[config.mk]
export PLATFORM = ihp-sg13g2
export DESIGN_NAME = blocpu_program_loader
export DESIGN_NICKNAME = d
export VERILOG_FILES = /design/src/rtl/blocpu_program_loader.sv
export SDC_FILE = /design/constraint.sdc
export NUM_CORES = 1
export LEC_CHECK = 0
export ABC_AREA = 1
export BUFFER_PORTS_ARGS = -buffer_cell sg13g2_buf_1
export CAP_MARGIN = 20
export CELL_PAD_IN_SITES_DETAIL_PLACEMENT = 0
export CELL_PAD_IN_SITES_GLOBAL_PLACEMENT = 1
export CORE_MARGIN = 35
export CORE_UTILIZATION = 51
export CTS_BUF_LIST = sg13g2_buf_8
export DETAILED_ROUTE_END_ITERATION = 10
export HOLD_SLACK_MARGIN = 0.06
export PLACE_DENSITY = 0.88
export SKIP_LAST_GASP = 1
export SLEW_MARGIN = 40
export SYNTH_ARGS = -nofsm -noshare
export SYNTH_HDL_FRONTEND = slang
export SYNTH_SLANG_ARGS = --single-unit
export TNS_END_PERCENT = 30
[constraint.sdc]
create_clock -name clock -period 5.6 [get_ports clock]
set_input_delay 0.84 -clock clock [delete_from_list [all_inputs] [get_ports clock]]
set_output_delay 0.84 -clock clock [all_outputs]
set_load 0.02 [all_outputs]
[src/rtl/blocpu_program_loader.sv]
// ---------------------------------------------------------------------------
// blocpu_program_loader
//   Byte-stream program loader for the blocpu core. Parses a framed byte
//   stream (magic 0xB1, base address, 16-bit count, count instruction pairs,
//   optional checksum). Each 12-bit instruction is written to instruction
//   memory at consecutive addresses. A successful frame ends with a one-cycle
//   start pulse that carries the base address.
//
//   Optional feature macro: LOADER_CHECKSUM_EN
//     defined   -> a checksum byte closes every frame. The 8-bit sum of
//                  addr_hi..checksum must be 0x00.
//     undefined -> there is no checksum byte and no CHECK state.
//
// Ports
//   clock, reset   rising-edge clock, async active-high reset
//   in_data/in_valid/in_ready   byte stream handshake
//   imem_write/imem_address/imem_data   registered memory write port
//   core_start/start_address   start request; the address is held after the pulse
//   busy    high whenever the FSM is not in IDLE
//   error   sticky frame error; cleared by reset or by an accepted magic byte
// ---------------------------------------------------------------------------
module blocpu_program_loader #(
    parameter int CPU_WIDTH         = 8,
    parameter int INSTRUCTION_WIDTH = 12,
    parameter int ADDRESS_WIDTH     = 16
) (
    input  logic                         clock,
    input  logic                         reset,
    input  logic [CPU_WIDTH-1:0]         in_data,
    input  logic                         in_valid,
    output logic                         in_ready,
    output logic                         imem_write,
    output logic [ADDRESS_WIDTH-1:0]     imem_address,
    output logic [INSTRUCTION_WIDTH-1:0] imem_data,
    output logic                         core_start,
    output logic [ADDRESS_WIDTH-1:0]     start_address,
    output logic                         busy,
    output logic                         error
);

    localparam logic [7:0] MAGIC = 8'hB1;

    typedef enum logic [3:0] {
        IDLE,
        ADDR_HI,
        ADDR_LO,
        CNT_HI,
        CNT_LO,
        INST_HI,
        INST_LO,
`ifdef LOADER_CHECKSUM_EN
        CHECK,
`endif
        START
    } state_t;

    state_t                         state_q;
    logic [ADDRESS_WIDTH-1:0]       base_q;
    logic [ADDRESS_WIDTH-1:0]       addr_q;
    logic [15:0]                    cnt_q;
    logic [3:0]                     hi_q;
    logic [7:0]                     sum_q;
    logic                           imem_write_q;
    logic [ADDRESS_WIDTH-1:0]       imem_address_q;
    logic [INSTRUCTION_WIDTH-1:0]   imem_data_q;
    logic                           core_start_q;
    logic [ADDRESS_WIDTH-1:0]       start_address_q;
    logic                           error_q;

    // Ready drops combinationally with reset so that no byte is taken while
    // the loader is held in reset.
    assign in_ready      = !reset && (state_q != START);
    assign busy          = (state_q != IDLE);
    assign imem_write    = imem_write_q;
    assign imem_address  = imem_address_q;
    assign imem_data     = imem_data_q;
    assign core_start    = core_start_q;
    assign start_address = start_address_q;
    assign error         = error_q;

    always_ff @(posedge clock or posedge reset) begin
        if (reset) begin
            state_q         <= IDLE;
            base_q          <= '0;
            addr_q          <= '0;
            cnt_q           <= '0;
            hi_q            <= '0;
            sum_q           <= '0;
            imem_write_q    <= 1'b0;
            imem_address_q  <= '0;
            imem_data_q     <= '0;
            core_start_q    <= 1'b0;
            start_address_q <= '0;
            error_q         <= 1'b0;
        end else begin
            imem_write_q <= 1'b0;
            core_start_q <= 1'b0;
            if (state_q == START) begin
                // The pulse was raised on the edge that entered START, so it
                // lasts exactly the one cycle spent here.
                state_q <= IDLE;
            end else if (in_valid) begin
                // Running checksum. It is restarted on the magic byte, so it
                // covers addr_hi onward.
                sum_q <= sum_q + in_data;
                case (state_q)
                    IDLE: begin
                        if (in_data == MAGIC) begin
                            error_q <= 1'b0;
                            sum_q   <= '0;
                            state_q <= ADDR_HI;
                        end
                    end
                    ADDR_HI: begin
                        base_q[15:8] <= in_data;
                        state_q      <= ADDR_LO;
                    end
                    ADDR_LO: begin
                        base_q[7:0] <= in_data;
                        addr_q      <= {base_q[15:8], in_data};
                        state_q     <= CNT_HI;
                    end
                    CNT_HI: begin
                        cnt_q[15:8] <= in_data;
                        state_q     <= CNT_LO;
                    end
                    CNT_LO: begin
                        cnt_q[7:0] <= in_data;
                        if ({cnt_q[15:8], in_data} == 16'd0) begin
`ifdef LOADER_CHECKSUM_EN
                            state_q <= CHECK;
`else
                            core_start_q    <= 1'b1;
                            start_address_q <= base_q;
                            state_q         <= START;
`endif
                        end else begin
                            state_q <= INST_HI;
                        end
                    end
                    INST_HI: begin
                        if (in_data[7:4] != 4'd0) begin
                            error_q <= 1'b1;
                            state_q <= IDLE;
                        end else begin
                            hi_q    <= in_data[3:0];
                            state_q <= INST_LO;
                        end
                    end
                    INST_LO: begin
                        imem_write_q   <= 1'b1;
                        imem_address_q <= addr_q;
                        imem_data_q    <= {hi_q, in_data};
                        addr_q         <= addr_q + 16'd1;  // wraps 0xFFFF -> 0x0000
                        cnt_q          <= cnt_q - 16'd1;
                        if (cnt_q == 16'd1) begin
`ifdef LOADER_CHECKSUM_EN
                            state_q <= CHECK;
`else
                            core_start_q    <= 1'b1;
                            start_address_q <= base_q;
                            state_q         <= START;
`endif
                        end else begin
                            state_q <= INST_HI;
                        end
                    end
`ifdef LOADER_CHECKSUM_EN
                    CHECK: begin
                        if (8'(sum_q + in_data) == 8'h00) begin
                            core_start_q    <= 1'b1;
                            start_address_q <= base_q;
                            state_q         <= START;
                        end else begin
                            error_q <= 1'b1;
                            state_q <= IDLE;
                        end
                    end
`endif
                    default: state_q <= IDLE;
                endcase
            end
        end
    end

endmodule

==> results.py, run 1 <==
metrics = {
    "worst_setup_path": {
        "rrSetupSlack_ps": 3600,
        "path_cells": "buf_1 -> inv_1 -> nor3_1 -> inv_1 -> a21oi_1 -> nand2_1 -> buf_1 -> buf_1 -> buf_1 -> buf_1 -> nand2_1 -> o21ai_1",
        "worstSetupPathType": "primary input to flip-flop",
        "timing.rr.start": "cnt_q[12]$_DFFE_PP0P_",
        "crit_top_cell": "buf_1",
        "cp.required_ps": 5710,
        "critPathMaxStageDelay_ps": 220,
        "worstSetupStartpoint": "in_valid",
        "crit_slowest_cell": "nor3_1",
        "worstSetupEndpointType": "flip-flop",
        "cp_top_family": "buffers and inverters",
        "worst-path-max-fanout": 8,
        "arrival_ps": 2390,
        "start_kind": "primary input",
        "crit_buf_inv": 7,
        "r2r_cells": 12,
        "cp.depth": 12,
    },
    "clock_network": {
        "numCtsBuffers": 17,
        "ctsResizeCount": 0,
        "holdBufCountCts": 0,
        "cts_root_buf": "buf_8",
        "cts_tree": "done",
        "clk_path_buf_depth": 2,
        "cts.clk_slew.worst_paths_ps": 30,
        "clkLatencyLatePin_ps": 230,
        "post-cts-setup-buffer-count": 0,
        "htree_levels": 4,
        "cts_num_sinks": 102,
    },
    "die": {
        "taps": 0,
        "die_y_um": 199,
        "die_area_um2": 39700,
        "core_area_um2": 16100,
        "start_util_pct": 52.9,
        "die_w_um": 199,
        "rows": 33,
        "ioPinCount": 60,
    },
    "detailed_routing": {
        "wl_per_cell_um": 25.9,
        "routed_wl_um": 16000,
        "drt_pre_antenna_iters": 4,
        "ant_nets": 0,
        "vias_per_cell": 6.03,
        "drtIter0Drc": 160,
        "dr_total_vias": 3729,
        "drc": 0,
    },
    "finish": {
        "n_fill_cell": 874,
        "diodes": 0,
        "seqCellArea_um2": 5000,
        "multiInputGateArea_um2": 2940,
        "drive_above_1_share_pct": 3.88,
        "syn_to_final_growth_pct": 11.4,
        "layout.nets": 621,
    },
    "sta": {
        "hold_viol_final": 0,
        "finalSetupViolations": 0,
        "worstMarginPinSlew_ps": 390,
        "finalCriticalPeriod_ps": 2290,
        "clock_skew_ps": 5.99,
        "rsz0062_at_grt": "no",
        "relSlewSlack_pct": 84.4,
        "worst_hold_slack_ps": 289,
        "setup_tns_ps": 0,
        "fmax_mhz": 437,
        "drv_fanout": 1,
        "layout_worst_path_cycle_share_pct": 40.8,
        "slew_violations": 0,
    },
    "pwr": {
        "switching_power_uw": 702,
        "seqPwrFrac_pct": 59.6,
        "p_sw_share_pct": 27.3,
        "clkPwrFrac_pct": 15.8,
        "intPower_mw": 1.87,
        "combPwrFrac_pct": 24.6,
        "p_leak_nw": 457,
        "peakVddDrop_v": 0.00213,
        "powerDensity_nw_per_um2": 271,
        "power_mw": 2.57,
    },
    "yosys": {
        "synth_area_leaders": "dfrbpq_1 (59%), o21ai_1 (7.4%), nor2_1 (5.4%)",
        "synthesis.nets": 526,
        "synth_area_um2": 8520,
        "synth.most_common_cell": "dfrbpq_1",
        "ys_ff_latch": 102,
        "synth_cell_types": 24,
        "syn_avg_cell_area_um2": 16.5,
        "netlist_instances": 515,
        "yosysTopAreaCellShare_pct": 58.7,
        "yosys_warnings": 1,
        "ys.flop_type": "dfrbpq_1",
        "ys_seq_area_share_pct": 58.7,
        "synth_common_cells": "dfrbpq_1 (102), o21ai_1 (69), inv_1 (65)",
        "yosysTopAreaCell": "dfrbpq_1",
    },
    "worst_hold_path": {
        "hold_class": "flip-flop to flip-flop",
        "hold_path_depth": 2,
        "worstHoldStart": "base_q[7]$_DFFE_PP0P_",
    },
    "placed_design": {
        "dp_hpwl_um": 12600,
        "routabilityCongestion": 0.502,
        "io_buffers": 59,
    },
    "run_status": {
        "status": "complete, but fails checks",
        "violations": "fanout limit",
    },
    "grt": {
        "grt.overflow.total": 0,
        "antenna_found_initial": 0,
        "grt_util_all_layers_pct": 5.48,
        "grt_max_degree": 17,
        "grt_pass1_vias": 3859,
        "grt_pass1_wl_um": 25200,
    },
    "job": {
        "maxCapViolations": 0,
    },
}
==> registers in the layout, summed over array words and instances, names as in the netlist <==
register       flops
addr_q            16
base_q            16
cnt_q             16
imem_address      16
start_address     16
imem_data         12
hi_q               4
state_q            3
core_start         1
error              1
imem_write         1
==> kinds of logic (layout without fill, tap and decap cells) <==
kind of cell	Yosys count	after routing	share of synthesized area (%)
flops	102	102	58.7
simple gates	167	167	15.8
xor+xnor	7	7	1.19
compound gates	134	134	14.7
buf+inv	92	195	6.84
mux	13	13	2.77
==> area by class of cell <==
cell class              instances  area share (%)
inverters                      66            3.80
clock buffers                  17            4.22
flip-flops and latches        102            52.6
repair buffers                102            7.80
clock inverters                10           0.574
multi-input cells             321            31.0
==> power by group through the flow <==
stage               sequential, mW  combinational (mW)  clock (mW)
finish                        1.53               0.634       0.407
global route                  1.56               0.719       0.437
CTS                           1.54               0.648       0.413
detailed placement            1.55               0.643           0
global placement              1.54               0.632           0
floorplan                     1.60               0.367           0
==> layout by cell type (no fill, tap or decap), drive strengths merged <==
master	synthesis	routed
nor2	63	63
nand2	62	62
nand4	6	6
nor3	11	11
nand3b	2	2
nor2b	2	2
nand3	13	13
buf	26	119
a22oi	13	13
o21ai	69	69
xnor2	7	7
nor4	3	3
a21o	3	3
mux2	13	13
inv	66	76
nand2b	5	5
a21oi	48	48
a221oi	1	1
dfrbpq	102	102
==> tightest hold or removal path: cells and delay by family (launching register included) <==
kind	cells	cell delay, ps
AO/OA/AOI/OAI	1	40
flip-flops	1	180
AND/OR/NAND/NOR	1	40
==> path summary, 6_finish.rpt <==
check	to
worst min-delay path	base_q[7]$_DFFE_PP0P_
worst max register to register	start_address[14]$_DFFE_PP0P_
worst max-delay path	start_address[14]$_DFFE_PP0P_
worst min register to register	base_q[7]$_DFFE_PP0P_
max in group asynchronous	start_address[13]$_DFFE_PP0P_
min in group asynchronous	state_q[0]$_DFFE_PP0P_
==> layer usage <==
layer,global-route usage [%],vias up,wire (um)
Metal2,13.8,1713,8980
Metal1,-,1975,-
Metal3,8.57,39,6820
Metal5,0,-,6
Metal4,0.0665,2,184
==> metrics by stage <==
step | setup slack (ps) | utilization, % | cells | area [um^2]
2_1_floorplan | 2800 | - | 515 | 8520
3_3_place_gp | 3150 | 56.1 | 591 | 9040
3_5_place_dp | 3070 | 56.1 | 591 | 9040
4_1_cts | 3300 | 58.9 | 618 | 9490
5_1_grt | 3120 | 58.9 | 618 | 9490
6_report | 3310 | 58.9 | 618 | 9490
Note: power is estimated with default switching activity, not from simulation.
==> run 2, diff against run 1 <==
Settings changed: CORE_UTILIZATION 51 to 43, PLACE_DENSITY 0.88 to 0.79.
Clock period 5.6 ns to 2.1 ns, I/O delays scaled along.
==> results.py, run 2 (synthesis results as in run 1) <==
metrics = {
    "finish": {
        "final_common_cell": "buf_1",
        "multiInputGateArea_um2": 2940,
        "drive_above_1_share_pct": 4.64,
        "layout.cells.non_filler": 625,
        "seqCellArea_um2": 5000,
        "final_cell_mix": "buf_1 (105), dfrbpq_1 (102), inv_1 (74)",
        "diodes": 0,
        "n_fill_cell": 1114,
        "layout.nets": 628,
        "syn_to_final_growth_pct": 12.1,
    },
    "die": {
        "die_area_um2": 44400,
        "core_area_um2": 19100,
        "ioPinCount": 60,
        "start_util_pct": 44.5,
        "die_w_um": 211,
        "rows": 36,
        "taps": 0,
        "die_y_um": 211,
    },
    "sta": {
        "timing.final.ws_setup_ps": 341,
        "hold_viol_final": 0,
        "slew_violations": 0,
        "layout_worst_path_cycle_share_pct": 83.8,
        "clock_skew_ps": 7.49,
        "rsz0062_at_grt": "no",
        "fmax_mhz": 568,
        "worstMarginPinSlew_ps": 360,
        "relSlewSlack_pct": 85.6,
        "finalSetupViolations": 0,
        "setup_tns_ps": 0,
        "finalCriticalPeriod_ps": 1760,
        "drv_fanout": 1,
    },
    "worst_hold_path": {
        "worstHoldStart": "start_address[9]$_DFFE_PP0P_",
        "hold_path_depth": 2,
        "hold_class": "flip-flop to flip-flop",
        "min_to": "start_address[9]$_DFFE_PP0P_",
    },
    "clock_network": {
        "cts_tree": "done",
        "numCtsBuffers": 17,
        "holdBufCountCts": 0,
        "clkLatencyLatePin_ps": 240,
        "ctsResizeCount": 0,
        "cts.clk_slew.worst_paths_ps": 30,
        "cts_num_sinks": 102,
        "clk_path_buf_depth": 2,
        "post-cts-setup-buffer-count": 0,
        "htree_levels": 4,
        "cts_root_buf": "buf_8",
    },
    "run_status": {
        "violations": "fanout limit",
        "status": "complete, but fails checks",
    },
    "worst_setup_path": {
        "arrival_ps": 1880,
        "worst-path-max-fanout": 5,
        "rrSetupSlack_ps": 340,
        "timing.rr.start": "addr_q[0]$_DFFE_PP0P_",
        "crit_slowest_cell": "nand4_1",
        "reg2reg_to": "addr_q[15]$_DFFE_PP0P_",
        "r2r_cells": 11,
        "critPathMaxStageDelay_ps": 260,
        "worstSetupEndpointType": "flip-flop",
        "path_cells": "nand2_2 -> nor3_2 -> nand4_1 -> nor3_2 -> nand4_1 -> nor3_2 -> nand2_2 -> nand2_1 -> nand3_1 -> nand2_1 -> nand2_2",
        "cp.required_ps": 2220,
        "worstSetupPathType": "flip-flop to flip-flop",
        "start_kind": "flip-flop",
    },
    "placed_design": {
        "place_ws_ps": 358,
        "dp_hpwl_um": 13100,
        "io_buffers": 59,
        "placed_cells": 598,
        "routabilityCongestion": 0.496,
    },
    "detailed_routing": {
        "wl_per_cell_um": 26.5,
        "drt_pre_antenna_iters": 4,
        "top_layer": "Metal4",
        "dr_total_vias": 3851,
        "wl_metal3_um": 7310,
        "drc": 0,
        "drt-metal2-wl_um": 8850,
        "wl_metal4_um": 392,
        "vias_per_cell": 6.16,
        "drtIter0Drc": 180,
        "routed_wl_um": 16600,
        "ant_nets": 0,
    },
    "pwr": {
        "p_leak_nw": 642,
        "powerDensity_nw_per_um2": 718,
        "peakVddDrop_v": 0.00730,
    },
    "job": {
        "maxCapViolations": 0,
    },
    "grt": {
        "grt_pass1_wl_um": 25800,
        "antenna_found_initial": 0,
        "grt_max_degree": 17,
        "grt.overflow.total": 0,
        "grt_util_all_layers_pct": 5.03,
        "grt_pass1_vias": 3884,
    },
}
==> run 2: area by class of cell <==
type | instances | area share (%)
Multi-Input combinational cell | 321 | 30.8
Inverter | 66 | 3.80
Timing Repair Buffer | 109 | 8.36
Clock inverter | 10 | 0.570
Clock buffer | 17 | 4.20
Sequential cell | 102 | 52.3
==> run 2: worst max-delay path: cells and delay by family, from the launching register on <==
| family | cells | cell delay (ps) |
|---|---|---|
| DFF | 1 | 230 |
| and+or+nand+nor | 11 | 1410 |
==> run 2: through the flow <==
stage,power (mW),hold slack (ps),instance area (um^2),utilization (%)
floorplan,5.25,268,8520,-
global placement,5.81,277,9100,47.5
detailed placement,5.85,280,9100,47.5
CTS,6.94,290,9550,49.9
global route,7.25,301,9550,49.9
finish,6.86,288,9550,49.9
==> run 2: per-layer routing <==
metal	vias up	GRT usage, %
Metal5	-	0
Metal4	0	0.145
Metal3	61	8.07
Metal2	1791	12.4
Metal1	1999	-
==> run 2: power by group <==
| part | switching, mW | internal, mW |
|---|---|---|
| Combinational | 1.09 | 0.594 |
| Clock | 0.472 | 0.604 |
| Sequential | 0.298 | 3.80 |
==> run 2: how the worst max path moves through the flow <==
stage                     slack (ps)                  start                      endpoint  depth (start not counted)
after floorplan                  670               in_valid  start_address[0]$_DFFE_PP0P_                          9
after global placement           410  addr_q[0]$_DFFE_PP0P_        addr_q[15]$_DFFE_PP0P_                         11
after detailed placement         360  addr_q[0]$_DFFE_PP0P_        addr_q[15]$_DFFE_PP0P_                         11
after CTS                        340  addr_q[0]$_DFFE_PP0P_        addr_q[15]$_DFFE_PP0P_                         11
after global routing             160  addr_q[0]$_DFFE_PP0P_        addr_q[15]$_DFFE_PP0P_                         11
final                            340  addr_q[0]$_DFFE_PP0P_        addr_q[15]$_DFFE_PP0P_                         11
==> run 3, diff against run 2 <==
Settings changed: ABC_AREA 1 to 0, CORE_UTILIZATION 43 to 44, PLACE_DENSITY 0.79 to 0.78.
Clock period 2.1 ns to 1.59 ns, I/O delays scaled along.
==> results.py, run 3 <==
metrics = {
    "run_status": {
        "status": "complete, but fails checks",
        "violations": "fanout limit",
    },
    "worst_setup_path": {
        "arrival_ps": 1570,
        "worst-path-max-fanout": 7,
        "worstSetupEndpointType": "flip-flop",
        "cp.required_ps": 1700,
        "worstSetupPathType": "flip-flop to flip-flop",
        "start_kind": "flip-flop",
    },
    "die": {
        "core_area_um2": 19900,
        "die_y_um": 213,
        "die_w_um": 213,
        "die_area_um2": 45400,
        "taps": 0,
        "rows": 37,
        "start_util_pct": 45.1,
        "ioPinCount": 60,
    },
    "yosys": {
        "synth_area_leaders": "dfrbpq_1 (56%), mux2_1 (13%), o21ai_1 (4.2%)",
        "synth_area_um2": 9000,
        "ys_ff_latch": 102,
        "yosys_warnings": 1,
        "synth_cell_types": 30,
        "synth_common_cells": "dfrbpq_1 (102), mux2_1 (62), o21ai_1 (42)",
        "yosysTopAreaCellShare_pct": 55.5,
        "syn_avg_cell_area_um2": 19.2,
        "ys.flop_type": "dfrbpq_1",
        "synthesis.nets": 480,
        "ys_seq_area_share_pct": 55.5,
        "synth.most_common_cell": "dfrbpq_1",
        "netlist_instances": 469,
        "yosysTopAreaCell": "dfrbpq_1",
    },
    "grt": {
        "grt_util_all_layers_pct": 5.35,
        "grt_pass1_wl_um": 27800,
        "grt.overflow.total": 0,
        "antenna_found_initial": 0,
        "grt_max_degree": 17,
        "grt_pass1_vias": 3880,
    },
    "sta": {
        "fmax_mhz": 682,
        "worstMarginPinSlew_ps": 390,
        "drv_fanout": 1,
        "setup_tns_ps": 0,
        "hold_viol_final": 0,
        "rsz0062_at_grt": "no",
        "relSlewSlack_pct": 84.5,
        "clock_skew_ps": 5.48,
        "slew_violations": 0,
        "layout_worst_path_cycle_share_pct": 92.3,
        "finalSetupViolations": 0,
        "finalCriticalPeriod_ps": 1470,
    },
    "detailed_routing": {
        "routed_wl_um": 18300,
        "dr_total_vias": 3818,
        "drt_pre_antenna_iters": 4,
        "drtIter0Drc": 236,
        "wl_per_cell_um": 31.5,
        "ant_nets": 0,
        "vias_per_cell": 6.56,
        "drc": 0,
    },
    "finish": {
        "final_area_um2": 10000,
        "syn_to_final_growth_pct": 11.3,
        "final_common_cell": "buf_1",
        "n_fill_cell": 1117,
        "drive_above_1_share_pct": 5.15,
        "layout.nets": 585,
        "fin_util_pct": 50.2,
        "final_cell_mix": "buf_1 (120), dfrbpq_1 (102), mux2_1 (62)",
        "multiInputGateArea_um2": 3500,
        "seqCellArea_um2": 5000,
        "diodes": 0,
    },
    "placed_design": {
        "place_area_um2": 9560,
        "dp_hpwl_um": 14400,
        "routabilityCongestion": 0.494,
        "io_buffers": 59,
    },
    "worst_hold_path": {
        "hold_class": "primary input to asynchronous set/reset pin",
    },
    "clock_network": {
        "clk_path_buf_depth": 2,
        "cts_num_sinks": 102,
        "cts.clk_slew.worst_paths_ps": 30,
        "ctsResizeCount": 0,
        "cts_root_buf": "buf_8",
        "holdBufCountCts": 0,
        "clkLatencyLatePin_ps": 230,
        "htree_levels": 4,
        "post-cts-setup-buffer-count": 0,
        "cts_tree": "done",
        "numCtsBuffers": 17,
    },
    "pwr": {
        "p_sw_share_pct": 24.7,
        "seqPwrFrac_pct": 63.2,
        "switching_power_mw": 1.99,
        "clkPwrFrac_pct": 17.8,
        "combPwrFrac_pct": 19.0,
        "powerDensity_nw_per_um2": 802,
        "p_leak_nw": 675,
        "power_mw": 8.03,
        "peakVddDrop_v": 0.00841,
        "intPower_mw": 6.04,
    },
    "job": {
        "maxCapViolations": 0,
    },
}
-- run 3: worst paths after layout --
check | startpoint | to | slack (ps) | depth (start not counted)
min in group clock | hi_q[0]$_DFFE_PP0P_ | hi_q[0]$_DFFE_PP0P_ | 290 | 2
max in group asynchronous | reset | base_q[6]$_DFFE_PP0P_ | 790 | 4
max | state_q[2]$_DFFE_PP0P_ | start_address[12]$_DFFE_PP0P_ | 120 | 6
min reg2reg | hi_q[0]$_DFFE_PP0P_ | hi_q[0]$_DFFE_PP0P_ | 290 | 2
max reg2reg | state_q[2]$_DFFE_PP0P_ | start_address[12]$_DFFE_PP0P_ | 120 | 6
min | reset | cnt_q[13]$_DFFE_PP0P_ | 270 | 2
-- run 3: metrics by stage --
step	setup slack [ps]	hold slack (ps)	cells
finish	123	271	582
CTS	129	273	582
global placement	35.4	284	555
global route	12.9	288	582
detailed placement	61.2	302	555
floorplan	251	262	469
-- run 3: cell families after synthesis --
kind of cell,share of synthesized area [%]
AO/OA/AOI/OAI,9.90
XOR/XNOR,0.161
buffers and inverters,5.58
flip-flops,55.5
multiplexers,12.5
AND/OR/NAND/NOR,16.3
-- run 3: worst max-delay path, cell delays in order (launching register included) --
cell	delay, ps
dfrbpq_1	240
nor2b_1	170
and2_1	180
nor3_1	80
a22oi_1	320
buf_1	180
mux2_1	170
-- run 3: layer usage --
layer / vias up / routed length [um] / track usage [%]
Metal5: - / 0 / 0
Metal4: 0 / 510 / 0.105
Metal3: 74 / 7800 / 8.20
Metal2: 1777 / 10000 / 13.7
Metal1: 1967 / - / -
-- run 3: power by group through the flow --
stage | combinational (mW) | clock [mW] | sequential [mW]
6_report | 1.53 | 1.43 | 5.07
5_1_grt | 1.69 | 1.55 | 5.16
4_1_cts | 1.54 | 1.46 | 5.08
3_5_place_dp | 1.53 | 0 | 5.11
3_3_place_gp | 1.50 | 0 | 5.09
2_1_floorplan | 1.17 | 0 | 4.97
-- run 3: cell type report --
| type | instances | share of cell area, % |
|---|---|---|
| Sequential cell | 102 | 49.9 |
| Timing Repair Buffer | 127 | 9.53 |
| Multi-Input combinational cell | 306 | 34.9 |
| Clock inverter | 10 | 0.543 |
| Inverter | 20 | 1.10 |
| Clock buffer | 17 | 4.00 |
